File: src/rtl/hc21_ste_pkg.sv
// Shared types and helper functions for the HC21 STE attention / bus-master arbiter.
package hc21_ste_pkg;

  localparam int MAX_ATN = 16;
  localparam int MAX_MST = 8;

  typedef enum logic [1:0] {
    IDLE    = 2'd0,
    REQ     = 2'd1,
    GRANT   = 2'd2,
    RELEASE = 2'd3
  } arb_state_t;

  // Index of the highest set bit; 0 when nothing is set.
  function automatic int prio_enc(input logic [MAX_ATN-1:0] v);
    int r;
    r = 0;
    for (int i = 0; i < MAX_ATN; i++) begin
      if (v[i[3:0]]) r = i;
    end
    return r;
  endfunction

  // First requester strictly after 'last', wrapping modulo n; returns 'last' if none.
  function automatic int rr_pick(input logic [MAX_MST-1:0] req, input int last, input int n);
    int  idx;
    bit  found;
    int  r;
    r     = last;
    found = 1'b0;
    for (int i = 1; i <= MAX_MST; i++) begin
      idx = (last + i) % n;
      if (!found && (i <= n) && req[idx[2:0]]) begin
        r     = idx;
        found = 1'b1;
      end
    end
    return r;
  endfunction

endpackage

File: src/rtl/hc21_ste_arbiter_if.sv
// STE backplane / HC21 CPU signal bundle seen by the attention and bus-master arbiter.
interface hc21_ste_arbiter_if #(
  parameter int N_ATN = 8,
  parameter int N_MST = 2,
  parameter int AW    = $clog2(N_ATN)
);

  logic [N_ATN-1:0] atnrq_n;
  logic [N_ATN-2:0] atn_mask;
  logic [N_MST-1:0] busrq_n;
  logic             cpu_busak_n;
  logic             cpu_iack_n;
  logic [AW-1:0]    addr;
  logic             addr_oe;
  logic [N_MST-1:0] busak_n;
  logic             cpu_busrq_n;
  logic             cpu_int_n;
  logic             cpu_nmi_n;

  // master: backplane + CPU side driving requests and acknowledges
  modport master (
    output atnrq_n, atn_mask, busrq_n, cpu_busak_n, cpu_iack_n,
    input  addr, addr_oe, busak_n, cpu_busrq_n, cpu_int_n, cpu_nmi_n
  );

  // slave: the arbiter itself
  modport slave (
    input  atnrq_n, atn_mask, busrq_n, cpu_busak_n, cpu_iack_n,
    output addr, addr_oe, busak_n, cpu_busrq_n, cpu_int_n, cpu_nmi_n
  );

endinterface

File: src/rtl/hc21_sync2.sv
// Two-flop synchroniser for active-low asynchronous request lines; resets to inactive (1).
module hc21_sync2 #(
  parameter int W = 1
) (
  input  logic         sysclk,
  input  logic         reset_n,
  input  logic [W-1:0] d_i,
  output logic [W-1:0] q_o
);

  logic [W-1:0] meta_q;
  logic [W-1:0] sync_q;

  always_ff @(posedge sysclk or negedge reset_n) begin
    if (!reset_n) begin
      meta_q <= '1;
      sync_q <= '1;
    end else begin
      meta_q <= d_i;
      sync_q <= meta_q;
    end
  end

  assign q_o = sync_q;

endmodule

File: src/rtl/hc21_ste_arbiter.sv
// STE attention handler (INT/NMI + frozen vector on IACK) and round-robin bus-master arbiter.
module hc21_ste_arbiter
  import hc21_ste_pkg::*;
#(
  parameter int N_ATN = 8,
  parameter int N_MST = 2,
  parameter int AW    = $clog2(N_ATN)
) (
  input logic               sysclk,
  input logic               reset_n,
  hc21_ste_arbiter_if.slave bus
);

  localparam int LW = $clog2(N_MST);

  logic [N_ATN-1:0]   atnrq_s;
  logic [N_MST-1:0]   busrq_s;
  logic [N_ATN-1:0]   atn;
  logic [N_MST-1:0]   req;
  logic [N_ATN-2:0]   pend;
  logic [MAX_ATN-1:0] pend_ext;
  logic [MAX_MST-1:0] req_ext;
  logic [AW-1:0]      vec;
  logic [LW-1:0]      pick;

  logic [AW-1:0]      addr_q;
  logic               addr_oe_q;
  logic               int_n_q;
  logic               nmi_n_q;

  arb_state_t         state_q, state_d;
  logic [LW-1:0]      win_q, win_d;
  logic [LW-1:0]      last_q, last_d;
  logic               busrq_n_q, busrq_n_d;
  logic [N_MST-1:0]   busak_n_q, busak_n_d;

  hc21_sync2 #(.W(N_ATN)) u_sync_atn (
    .sysclk  (sysclk),
    .reset_n (reset_n),
    .d_i     (bus.atnrq_n),
    .q_o     (atnrq_s)
  );

  hc21_sync2 #(.W(N_MST)) u_sync_busrq (
    .sysclk  (sysclk),
    .reset_n (reset_n),
    .d_i     (bus.busrq_n),
    .q_o     (busrq_s)
  );

  assign atn  = ~atnrq_s;
  assign req  = ~busrq_s;
  assign pend = atn[N_ATN-1:1] & bus.atn_mask;

  // Pending lines are placed at their line numbers so the encoder returns the line index.
  always_comb begin
    pend_ext              = '0;
    pend_ext[N_ATN-1:1]   = pend;
    vec                   = AW'(prio_enc(pend_ext));
    req_ext               = '0;
    req_ext[N_MST-1:0]    = req;
    pick                  = LW'(rr_pick(req_ext, int'(last_q), N_MST));
  end

  always_ff @(posedge sysclk or negedge reset_n) begin
    if (!reset_n) begin
      int_n_q <= 1'b1;
      nmi_n_q <= 1'b1;
    end else begin
      int_n_q <= ~|pend;
      nmi_n_q <= ~atn[0];
    end
  end

  // Vector is captured once per acknowledge and held until IACK is released.
  always_ff @(posedge sysclk or negedge reset_n) begin
    if (!reset_n) begin
      addr_q    <= '0;
      addr_oe_q <= 1'b0;
    end else if (!bus.cpu_iack_n) begin
      if (!addr_oe_q) begin
        addr_q    <= vec;
        addr_oe_q <= 1'b1;
      end
    end else begin
      addr_oe_q <= 1'b0;
    end
  end

  always_ff @(posedge sysclk or negedge reset_n) begin
    if (!reset_n) begin
      state_q   <= IDLE;
      win_q     <= '0;
      last_q    <= LW'(N_MST - 1);
      busrq_n_q <= 1'b1;
      busak_n_q <= '1;
    end else begin
      state_q   <= state_d;
      win_q     <= win_d;
      last_q    <= last_d;
      busrq_n_q <= busrq_n_d;
      busak_n_q <= busak_n_d;
    end
  end

  always_comb begin
    state_d   = state_q;
    win_d     = win_q;
    last_d    = last_q;
    busrq_n_d = 1'b1;
    busak_n_d = '1;
    unique case (state_q)
      IDLE: begin
        if (|req) begin
          win_d   = pick;
          state_d = REQ;
        end
      end
      REQ: begin
        busrq_n_d = 1'b0;
        // A master withdrawing before the CPU yields aborts without granting.
        if (!req[win_q]) begin
          state_d = RELEASE;
        end else if (!bus.cpu_busak_n) begin
          state_d = GRANT;
        end
      end
      GRANT: begin
        busrq_n_d        = 1'b0;
        busak_n_d[win_q] = 1'b0;
        if (!req[win_q]) begin
          state_d = RELEASE;
          last_d  = win_q;
        end
      end
      RELEASE: begin
        if (bus.cpu_busak_n) begin
          state_d = IDLE;
        end
      end
      default: state_d = IDLE;
    endcase
  end

  assign bus.addr        = addr_q;
  assign bus.addr_oe     = addr_oe_q;
  assign bus.busak_n     = busak_n_q;
  assign bus.cpu_busrq_n = busrq_n_q;
  assign bus.cpu_int_n   = int_n_q;
  assign bus.cpu_nmi_n   = nmi_n_q;

endmodule

File: src/flat_wrapper.sv
// flat-port wrapper written by rule: the top's interface ports become plain ports
module hc21_ste_arbiter_flat import hc21_ste_pkg::*;
#(
  parameter int N_ATN = 8,
  parameter int N_MST = 2,
  parameter int AW    = $clog2(N_ATN)
)
  (sysclk, reset_n, bus_atnrq_n, bus_atn_mask, bus_busrq_n, bus_cpu_busak_n, bus_cpu_iack_n, bus_addr, bus_addr_oe, bus_busak_n, bus_cpu_busrq_n, bus_cpu_int_n, bus_cpu_nmi_n);
  hc21_ste_arbiter_if #(.N_ATN(N_ATN), .N_MST(N_MST), .AW(AW)) bus_i ();
  input logic sysclk;
  input logic reset_n;
  input wire logic [$bits(bus_i.atnrq_n)-1:0] bus_atnrq_n;
  input wire logic [$bits(bus_i.atn_mask)-1:0] bus_atn_mask;
  input wire logic [$bits(bus_i.busrq_n)-1:0] bus_busrq_n;
  input wire logic [$bits(bus_i.cpu_busak_n)-1:0] bus_cpu_busak_n;
  input wire logic [$bits(bus_i.cpu_iack_n)-1:0] bus_cpu_iack_n;
  output wire logic [$bits(bus_i.addr)-1:0] bus_addr;
  output wire logic [$bits(bus_i.addr_oe)-1:0] bus_addr_oe;
  output wire logic [$bits(bus_i.busak_n)-1:0] bus_busak_n;
  output wire logic [$bits(bus_i.cpu_busrq_n)-1:0] bus_cpu_busrq_n;
  output wire logic [$bits(bus_i.cpu_int_n)-1:0] bus_cpu_int_n;
  output wire logic [$bits(bus_i.cpu_nmi_n)-1:0] bus_cpu_nmi_n;
  assign bus_i.atnrq_n = bus_atnrq_n;
  assign bus_i.atn_mask = bus_atn_mask;
  assign bus_i.busrq_n = bus_busrq_n;
  assign bus_i.cpu_busak_n = bus_cpu_busak_n;
  assign bus_i.cpu_iack_n = bus_cpu_iack_n;
  assign bus_addr = bus_i.addr;
  assign bus_addr_oe = bus_i.addr_oe;
  assign bus_busak_n = bus_i.busak_n;
  assign bus_cpu_busrq_n = bus_i.cpu_busrq_n;
  assign bus_cpu_int_n = bus_i.cpu_int_n;
  assign bus_cpu_nmi_n = bus_i.cpu_nmi_n;
  hc21_ste_arbiter #(.N_ATN(N_ATN), .N_MST(N_MST), .AW(AW)) u_core (.sysclk(sysclk), .reset_n(reset_n), .bus(bus_i));
endmodule
File: config.mk
export PLATFORM = asap7
export DESIGN_NAME = hc21_ste_arbiter_flat
export DESIGN_NICKNAME = d
export VERILOG_FILES = /design/src/rtl/hc21_ste_pkg.sv /design/src/rtl/hc21_ste_arbiter_if.sv /design/src/rtl/hc21_sync2.sv /design/src/rtl/hc21_ste_arbiter.sv /design/src/flat_wrapper.sv
export SDC_FILE = /design/constraint.sdc
export NUM_CORES = 1
export LEC_CHECK = 0
export BUFFER_PORTS_ARGS = -buffer_cell BUFx2_ASAP7_75t_R
export CAP_MARGIN = 20
export CORE_AREA = 1.5 1.5 7.5 7.7
export CORNER = WC
export DETAILED_ROUTE_END_ITERATION = 10
export DIE_AREA = 0 0 9 9.2
export GPL_TIMING_DRIVEN = 0
export PLACE_DENSITY_LB_ADDON = 0.2
export SLEW_MARGIN = 20
export SYNTH_ARGS = -nofsm -noshare
export SYNTH_HDL_FRONTEND = slang
export SYNTH_HIERARCHICAL = 1
export SYNTH_MINIMUM_KEEP_SIZE = 0
export SYNTH_SLANG_ARGS = --single-unit
File: constraint.sdc
# times in ps, capacitances in fF
create_clock -name sysclk -period 873 [get_ports sysclk]
set_input_delay 174.6 -clock sysclk [delete_from_list [all_inputs] [get_ports sysclk]]
set_output_delay 174.6 -clock sysclk [all_outputs]
set_load 3 [all_outputs]
# After elaboration in Yosys (flattened, before gate mapping)
# Cells that the tools add are included.
# word_totals
ff_bits	33
# op_classes
n_addsub	2
magnitude_cmp	4
n_eq_ne	7
muxes	27
n_bitwise	10
reduce_logical	12
# ops
cell	n
3-bit 2-to-1 mux	5
2-bit 2-to-1 mux	7
1-bit 2-to-1 mux	11
3-bit by 4-bit less-than comparator with 1-bit output, second input constant	2
8-bit inverter	1
2-bit one-hot mux with 4 select lines	1
7-bit bitwise AND	1
7-bit OR reduction	1
2-bit AND reduction	3
1-bit binary-select mux with 2-bit select	2
2-bit == test, second input constant	2
2-bit inequality test, second input constant	2
1-bit inverter	4
2-bit inverter	2
4-bit AND reduction	1
2-bit OR reduction	2
3-bit inequality test, second input constant	1
1-bit adder, second input constant	2
1-bit bitwise AND, first input constant	2
2-bit by 1-bit == test with 1-bit output, second input constant	1
1-bit logical AND	2
1-bit zero test	2
2-bit zero test	1
1-bit by 2-bit less-than comparator with 1-bit output, second input constant	1
other kinds (3)	3

# Depth between registers and ports, before layout
# Gate-level depths: netlist of the first run.
# logic_depth
ltp_word	9
ltp_mapped	6
mapped_depth_nobuf	5

# Cells and area by module
# The synthesis of the first run kept the hierarchy.
# by_module_without_submodules
module	instances	cells_each	area_each_um2	seq_area_each_um2
hc21_ste_arbiter	1	78	10.731	4.928
hc21_sync2 (u_core.u_sync_atn)	1	33	7.275	6.065
hc21_sync2 (u_core.u_sync_busrq)	1	9	1.852	1.516

# Worst setup path after synthesis of the first run
# OpenSTA, ideal clock, no wires.
# synth_timing
kind	input-to-reg
start	input port bus_atn_mask[6]
end	register u_core.int_n_q (netlist: u_core/bus.cpu_int_n)
arrival_time_ps	313.4
required_ps	840.6
setup_slack_ps	527.2
stages	4
path_cell_list	AO22x2 AOI221x1 OA211x2 BUFx6f
# synth_between
elab_chain_cells	3
# synth_rtl
item	line	text
from (decl)	flat_wrapper.sv:13	input wire logic [$bits(bus_i.atn_mask)-1:0] bus_atn_mask;
7-bit bitwise AND	hc21_ste_arbiter.sv:53	assign pend = atn[N_ATN-1:1] & bus.atn_mask;
7-bit OR reduction	hc21_ste_arbiter.sv:70	int_n_q <= ~|pend;
1-bit zero test	hc21_ste_arbiter.sv:70	
to (signal assigned)	hc21_ste_arbiter.sv:70	
to (decl)	hc21_ste_arbiter.sv:28	logic int_n_q;
# No other way between the ends.
# A chain may end at the register's enable or synchronous reset.

# Worst setup path in the final report of the first run
# layout_timing
start	register u_core.addr_q[0] (netlist: u_core/bus.addr[0])
end	output port bus_addr[0]
# layout_lines
item	line	text
from (decl)	hc21_ste_arbiter.sv:26	logic [AW-1:0] addr_q;
from (signal assigned)	hc21_ste_arbiter.sv:82	addr_q <= vec;
to (decl)	flat_wrapper.sv:17	output wire logic [$bits(bus_i.addr)-1:0] bus_addr;
# No word-level cell between the ends.

==> results of run 1 <==
-- per-stage QoR --
stage	total power [W]	setup slack, ps
after global placement	0.0000670	489
final	0.0000854	441
after floorplan	0.0000615	527
after CTS	0.0000859	439
after detailed placement	0.0000679	490
after global routing	0.0000885	431
-- cells in the mapped netlist, types with 2 or more instances --
cell type	n	share of area [%]
INVx2_ASAP7_75t_R	3	0.88
INVx1_ASAP7_75t_R	21	4.6
BUFx6f_ASAP7_75t_R	2	1.5
AOI21x1_ASAP7_75t_R	2	1.2
OR3x1_ASAP7_75t_R	2	0.88
NAND2x1_ASAP7_75t_R	5	2.2
DFFASRHQNx1_ASAP7_75t_R	33	63
INVx3_ASAP7_75t_R	21	7.7
AO21x1_ASAP7_75t_R	4	1.8
AOI22x1_ASAP7_75t_R	3	2.2
AND2x2_ASAP7_75t_R	3	1.3
OA211x2_ASAP7_75t_R	2	1.2
TIEHIx1_ASAP7_75t_R	3	0.66
OA21x2_ASAP7_75t_R	3	1.5
-- logic make-up after synthesis --
| kind of cell | count (synthesis) | synth area share (%) |
|---|---|---|
| buffers and inverters | 47 | 14.7 |
| xor gates and xnor gates | 1 | 0.808 |
| other | 3 | 0.661 |
| AOI/OAI and AO/OA | 22 | 14.2 |
| DFF | 33 | 63.0 |
| and+or+nand+nor | 14 | 6.61 |
-- worst max-delay path, cell delays in order, from the launching register on --
cell	delay (ps)
DFFASRHQNx1_ASAP7_75t_R	120
INVx1_ASAP7_75t_R	21
BUFx2_ASAP7_75t_R	38
-- cell type report --
class / count / area (sq um) / area share (%)
Inverter: 45 / 2.62 / 10.4
Timing Repair Buffer: 29 / 2.13 / 8.44
Clock buffer: 5 / 0.365 / 1.45
Tap cell: 44 / 1.28 / 5.09
Tie cell: 33 / 1.44 / 5.73
Clock inverter: 3 / 0.262 / 1.04
Multi-Input combinational cell: 37 / 4.30 / 17.1
Buffer: 2 / 0.292 / 1.16
Sequential cell: 33 / 12.5 / 49.6
-- where the power goes --
part	internal (W)	total, W	leakage, nW	switching [W]
logic	0.0000131	0.0000260	110	0.0000127
clock network	0.00000601	0.0000186	8.96	0.0000125
registers	0.0000368	0.0000408	84.5	0.00000398
total	0.0000559	0.0000854	203	0.0000293
-- registers in the layout, indices dropped and copies added, names as in the netlist, 2 cells and up --
| signal | count |
|---|---|
| u_core/u_sync_atn/meta_q | 8 |
| u_core/u_sync_atn/q_o | 8 |
| u_core/bus.addr | 3 |
| u_core/bus.busak_n | 2 |
| u_core/state_q | 2 |
| u_core/u_sync_busrq/meta_q | 2 |
| u_core/u_sync_busrq/q_o | 2 |
-- how the worst max path moves through the flow --
stage,from,endpoint,depth (start not counted)
after CTS,u_core/bus.addr[0],bus_addr[0],2
after global placement,bus_atn_mask[5],u_core/bus.cpu_int_n,5
after detailed placement,bus_atn_mask[5],u_core/bus.cpu_int_n,5
after floorplan,bus_atn_mask[6],u_core/bus.cpu_int_n,4
final,u_core/bus.addr[0],bus_addr[0],2
after global routing,u_core/bus.addr[0],bus_addr[0],2
-- layer usage --
| metal | share of wire [%] | up-vias | global-route usage (%) |
|---|---|---|---|
| M2 | 32 | 611 | 7.55 |
| M7 | 0 | - | 0 |
| M4 | 11 | 16 | 2.89 |
| M1 | - | 452 | - |
| M3 | 51 | 55 | 8.81 |
| M5 | 5.2 | 0 | 2.70 |
| M6 | 0 | 0 | 0 |
==> flow_metrics.py, run 1 <==
metrics = {
    "status": {
        "run_status": "completed",
    },
    "logic_synthesis": {
        "synthDistinctLibCells": 27,
        "synth_warnings": 35,
        "sequential_share_of_the_synthesized_area_pct": 63.0,
        "synth.ff_latch_count": 33,
        "synth.cell_area_sq_um": 19.9,
        "synth_top_flop_cell": "DFFASRHQNx1_ASAP7_75t_R",
        "asyncSetResetFlopFracSynth_pct": 100,
        "synthesis.instances": 120,
        "syn-mean-instance-area_sq_um": 0.165,
    },
    "worst_setup_path": {
        "timing.reg2reg.setup_slack_ps": 565,
        "worst_setup_start_kind": "flip-flop",
        "worst_setup_ep_type": "output port",
        "worstReg2RegStart": "u_core/u_sync_atn/q_o[6]",
        "arrival_time_of_the_worst_setup_path_ps": 257,
        "timing.setup.critical_path_class": "flip-flop to output port",
        "worstPathMaxFanout": 3,
        "reg2reg_depth": 6,
        "worstPathRequired_ps": 698,
        "r2r-end": "u_core/bus.cpu_int_n",
    },
    "sta": {
        "post-route-period-util_pct": 49.5,
        "finClkSkew_ps": 7.42,
        "maxSlewHeadroom_pct": 41.6,
        "grt_setup_unrepaired": "no",
        "hold_slack_ps": 65.5,
        "timing_worst_slew_pin_value_ps": 187,
        "final.setup.tns_ps": 0,
        "maxSlewViolCount": 0,
        "maxClockFrequency_mhz": 2320,
        "finalSetupViolations": 0,
        "layout_min_cycle_time_ps": 432,
        "timing.final.hold_violations": 0,
    },
    "cells_and_area": {
        "areaGrowthSynthToFinish_pct": 26.9,
        "layout-drive-gt1-share_pct": 41.2,
        "final_nets": 207,
        "stdcell_count": 231,
        "postLayoutCoreUtil_pct": 71.4,
        "most-common-layout-cells": "BUFx2_ASAP7_75t_R (33), DFFASRHQNx1_ASAP7_75t_R (33), TIEHIx1_ASAP7_75t_R (33)",
        "fillerInstances": 201,
        "design_area_sq_um": 25.2,
        "insertedDiodeCount": 0,
    },
    "drt": {
        "drt_first_iter_violations": 25,
        "route.detailed.vias_per_inst": 4.91,
        "wirelength_um": 269,
        "drt-wirelength-per-cell_um": 1.16,
        "drc_errors": 0,
        "route.m3.wl_um": 138,
        "wl_m2_um": 85,
        "detailroute.wirelength.m4_um": 30,
        "post_route_ant_nets": 0,
        "num_vias": 1134,
        "dr.pass1.iters": 3,
    },
    "global_route": {
        "globalRouteOverflowTotal": 0,
        "maximum_number_of_pins_on_one_net_before_global_route_repair": 34,
        "vias_in_the_first_global_route": 1166,
        "groute.usage.overall_pct": 4.44,
        "grt_first_pass_wirelength_um": 451,
    },
    "clock_tree": {
        "post-cts-setup-buffer-count": 0,
        "cts_tree": "done",
        "numClockSinks": 33,
        "clock_transition_at_path_regs_ps": 53,
        "cts.htree.levels": 2,
        "cts.path.max_buffers": 2,
        "inserted_clock_buffers": 5,
        "cts.hold.buffers_added": 0,
        "latest_clock_arrival_within_the_worst_skew_pair_ps": 78,
        "cts_resized": 0,
        "cts_root_buf": "BUFx2_ASAP7_75t_R",
    },
    "floorplanning": {
        "effective_utilization_at_floorplan_pct": 56.3,
        "chipHeight_um": 9.20,
        "die_width_um": 9,
        "core_area_sq_um": 35.3,
        "i_o_pins": 30,
        "total_number_of_placement_rows": 22,
        "area_of_the_die_sq_um": 82.8,
    },
    "hold_path": {
        "min-delay-start": "u_core/u_sync_atn/meta_q[2]",
        "min_to": "u_core/u_sync_atn/q_o[2]",
        "whs_path_depth": 1,
        "min_path_type": "flip-flop to flip-flop",
    },
    "job": {
        "maxcap_viol_count": 0,
    },
    "pwr": {
        "power_leakage_nw": 203,
        "pwr_density_cell_mw_per_mm2": 3390,
        "vdd_drop_max_uv": 1380,
    },
    "placement": {
        "postPlaceCellArea_sq_um": 24.6,
        "io_buffers": 29,
        "dpl_wire_length_um": 220,
        "gpl.final_weighted_congestion": 0.479,
        "number_of_placed_instances_with_taps_included": 223,
    },
}
No activity file was read; power rests on OpenSTA's default activity.
==> run 2, diff against run 1 <==
- ABC_AREA: default -> 1
- CORE_AREA: 1.5 1.5 7.5 7.7 -> 1.5 1.5 8.2 8.4
- DIE_AREA: 0 0 9 9.2 -> 0 0 9.7 9.9
- clock period: 873 -> 345 ps (I/O delays scaled with it)
==> flow_metrics.py, run 2 <==
metrics = {
    "global_route": {
        "groute.usage.overall_pct": 4.07,
        "grt_first_pass_wirelength_um": 506,
        "vias_in_the_first_global_route": 1286,
        "globalRouteOverflowTotal": 0,
        "maximum_number_of_pins_on_one_net_before_global_route_repair": 34,
    },
    "clock_tree": {
        "clock_transition_at_path_regs_ps": 48,
        "numClockSinks": 33,
        "cts_tree": "done",
        "inserted_clock_buffers": 5,
        "cts_root_buf": "BUFx2_ASAP7_75t_R",
        "cts_resized": 0,
        "cts.path.max_buffers": 2,
        "cts.htree.levels": 2,
        "latest_clock_arrival_within_the_worst_skew_pair_ps": 75,
    },
    "sta": {
        "post-route-period-util_pct": 92.7,
        "post-route-worst-setup-slack_ps": 25.2,
        "maxClockFrequency_mhz": 3130,
        "grt_setup_unrepaired": "no",
        "timing_worst_slew_pin_value_ps": 191,
        "finClkSkew_ps": 6.77,
        "maxSlewViolCount": 0,
        "layout_min_cycle_time_ps": 320,
        "final.setup.tns_ps": 0,
        "maxSlewHeadroom_pct": 40.4,
        "timing.final.hold_violations": 0,
        "finalSetupViolations": 0,
    },
    "worst_setup_path": {
        "arrival_time_of_the_worst_setup_path_ps": 368,
        "worstReg2RegStart": "u_core/win_q",
        "worstPathRequired_ps": 393,
        "worst_setup_ep_type": "flip-flop",
        "timing.setup.critical_path_class": "flip-flop to flip-flop",
        "r2r-end": "u_core/state_q[1]",
        "timing.reg2reg.setup_slack_ps": 25,
        "worst_setup_start_kind": "flip-flop",
        "reg2reg_depth": 7,
        "worstPathMaxFanout": 3,
    },
    "drt": {
        "drt-wirelength-per-cell_um": 1.03,
        "drc_errors": 0,
        "dr.pass1.iters": 4,
        "wirelength_um": 281,
        "post_route_ant_nets": 0,
        "num_vias": 1265,
        "route.detailed.vias_per_inst": 4.62,
        "drt_first_iter_violations": 7,
    },
    "logic_synthesis": {
        "synth.most_common_cell": "DFFASRHQNx1_ASAP7_75t_R",
        "yosysTopAreaCell": "DFFASRHQNx1_ASAP7_75t_R",
        "synth_warnings": 35,
        "synthAdderAreaFrac_pct": 0,
        "largest_family_of_logic_cells_by_synthesized_area": "simple AND/OR/NAND/NOR gates",
        "sequential_share_of_the_synthesized_area_pct": 58.6,
        "synth.cell_area_sq_um": 21.3,
        "synth.top_cell.area_share_pct": 58.6,
        "syn-mean-instance-area_sq_um": 0.150,
        "synthesis.instances": 142,
        "yosys.area_share.xor_xnor_pct": 2.32,
        "synth-compound-area-share_pct": 9.02,
        "synth.ff_latch_count": 33,
        "asyncSetResetFlopFracSynth_pct": 100,
        "synthDistinctLibCells": 27,
        "synth-simple-area-share_pct": 15.4,
        "synth_top_cells_by_area": "DFFASRHQNx1_ASAP7_75t_R (59%), INVx3_ASAP7_75t_R (6.8%), INVx1_ASAP7_75t_R (5.7%)",
        "synth_top_flop_cell": "DFFASRHQNx1_ASAP7_75t_R",
        "synth_commonest_cells": "DFFASRHQNx1_ASAP7_75t_R (33), INVx1_ASAP7_75t_R (28), INVx3_ASAP7_75t_R (20)",
    },
    "cells_and_area": {
        "final_nets": 244,
        "insertedDiodeCount": 0,
        "most-common-layout-cells": "BUFx2_ASAP7_75t_R (47), DFFASRHQNx1_ASAP7_75t_R (33), TIEHIx1_ASAP7_75t_R (33)",
        "layout-drive-gt1-share_pct": 39.3,
        "layout_commonest_cell": "BUFx2_ASAP7_75t_R",
        "areaGrowthSynthToFinish_pct": 31.5,
    },
    "pwr": {
        "comb_power_share_pct": 42.7,
        "vdd_drop_max_uv": 2070,
        "clock_power_share_pct": 19.4,
        "p_int_w": 0.000163,
        "p_sw_w": 0.0000986,
        "power.share.switching_pct": 37.7,
        "sequential_cell_fraction_of_total_power_pct": 37.9,
        "pwr_density_cell_mw_per_mm2": 9320,
        "power_leakage_nw": 230,
    },
    "placement": {
        "io_buffers": 29,
        "dpl_wire_length_um": 225,
        "gpl.final_weighted_congestion": 0.497,
        "dp_worst_setup_slack_ps": -1.48,
    },
    "floorplanning": {
        "effective_utilization_at_floorplan_pct": 47.6,
        "core_area_sq_um": 44.8,
        "area_of_the_die_sq_um": 96.0,
        "die_width_um": 9.70,
        "total_number_of_placement_rows": 25,
        "i_o_pins": 30,
        "chipHeight_um": 9.90,
    },
    "job": {
        "maxcap_viol_count": 0,
    },
    "status": {
        "run_status": "completed",
    },
    "hold_path": {
        "min_path_type": "primary input to async pin",
    },
}
==> run 2: final cells by class <==
class	instances	area, sq um
multi-input cells	55	5.72
plain buffers	2	0.219
fillers	231	16.8
flip-flops and latches	33	12.5
well taps	50	1.46
clock inverters	2	0.160
clock buffers	6	0.539
tie cells	33	1.44
repair buffers	44	3.25
inverters	49	2.77
==> run 2: stage by stage <==
step | instance area, sq um | power, W | hold slack (ps) | cells | utilization (%)
final | 28.1 | 0.000262 | 8.81 | 274 | 62.6
after global routing | 28.1 | 0.000274 | 1.23 | 274 | 62.6
after CTS | 28.0 | 0.000263 | 8.28 | 273 | 62.4
after detailed placement | 26.2 | 0.000205 | 74.8 | 251 | 58.5
after global placement | 26.2 | 0.000204 | 74.4 | 251 | 58.5
after floorplan | 22.7 | 0.000188 | 26.2 | 172 | -
==> run 2: worst max path at each step <==
| stage | start | to | slack [ps] | depth (start not counted) |
|---|---|---|---|---|
| floorplan | u_core/state_q[0] | u_core/state_q[1] | 21 | 7 |
| global placement | u_core/state_q[0] | u_core/state_q[1] | 6 | 7 |
| detailed placement | u_core/state_q[0] | u_core/state_q[1] | -1 | 7 |
| CTS | u_core/state_q[0] | u_core/win_q | 12 | 6 |
| global route | u_core/state_q[0] | u_core/state_q[1] | 7 | 7 |
| finish | u_core/win_q | u_core/state_q[1] | 25 | 7 |
==> run 2: critical path: stages, from the launching register on <==
cell and delay, ps:
DFFASRHQNx1_ASAP7_75t_R 110, INVx1_ASAP7_75t_R 38, NOR2x1_ASAP7_75t_R 32, OAI21x1_ASAP7_75t_R 30
INVx1_ASAP7_75t_R 21, NOR2x1_ASAP7_75t_R 20, OAI21x1_ASAP7_75t_R 21, NAND2x2_ASAP7_75t_R 20
==> run 2: kinds of logic (layout without fill, tap and decap cells) <==
| group | after synthesis | count (layout) |
|---|---|---|
| AND/OR/NAND/NOR | 35 | 35 |
| other | 3 | 33 |
| XOR/XNOR | 3 | 3 |
| AO/OA/AOI/OAI | 17 | 17 |
| flip-flops | 33 | 33 |
| buffers and inverters | 51 | 103 |
==> run 2: repair_timing <==
| item | in CTS | in global routing |
|---|---|---|
| cloned | 0 | 0 |
| hold buffers | 11 | 0 |
| setup endpoints to repair | 1 | 1 |
| setup buffers | 3 | 1 |
| endpoints found under the hold margin | 11 | 0 |
==> run 2: power by group through the flow <==
stage                     registers [W]   logic, W  clock network, W
after floorplan                0.000103  0.0000850                 0
after global placement         0.000104  0.0000998                 0
after detailed placement       0.000104   0.000101                 0
after CTS                     0.0000997   0.000111         0.0000524
after global routing          0.0000999   0.000118         0.0000558
final                         0.0000992   0.000112         0.0000508
==> run 2: layer usage <==
layer | track usage, % | wire length, um
M5 | 2.00 | 16
M2 | 6.93 | 92
M6 | 0 | 0
M4 | 2.67 | 28
M3 | 8.38 | 144
M7 | 0 | 0
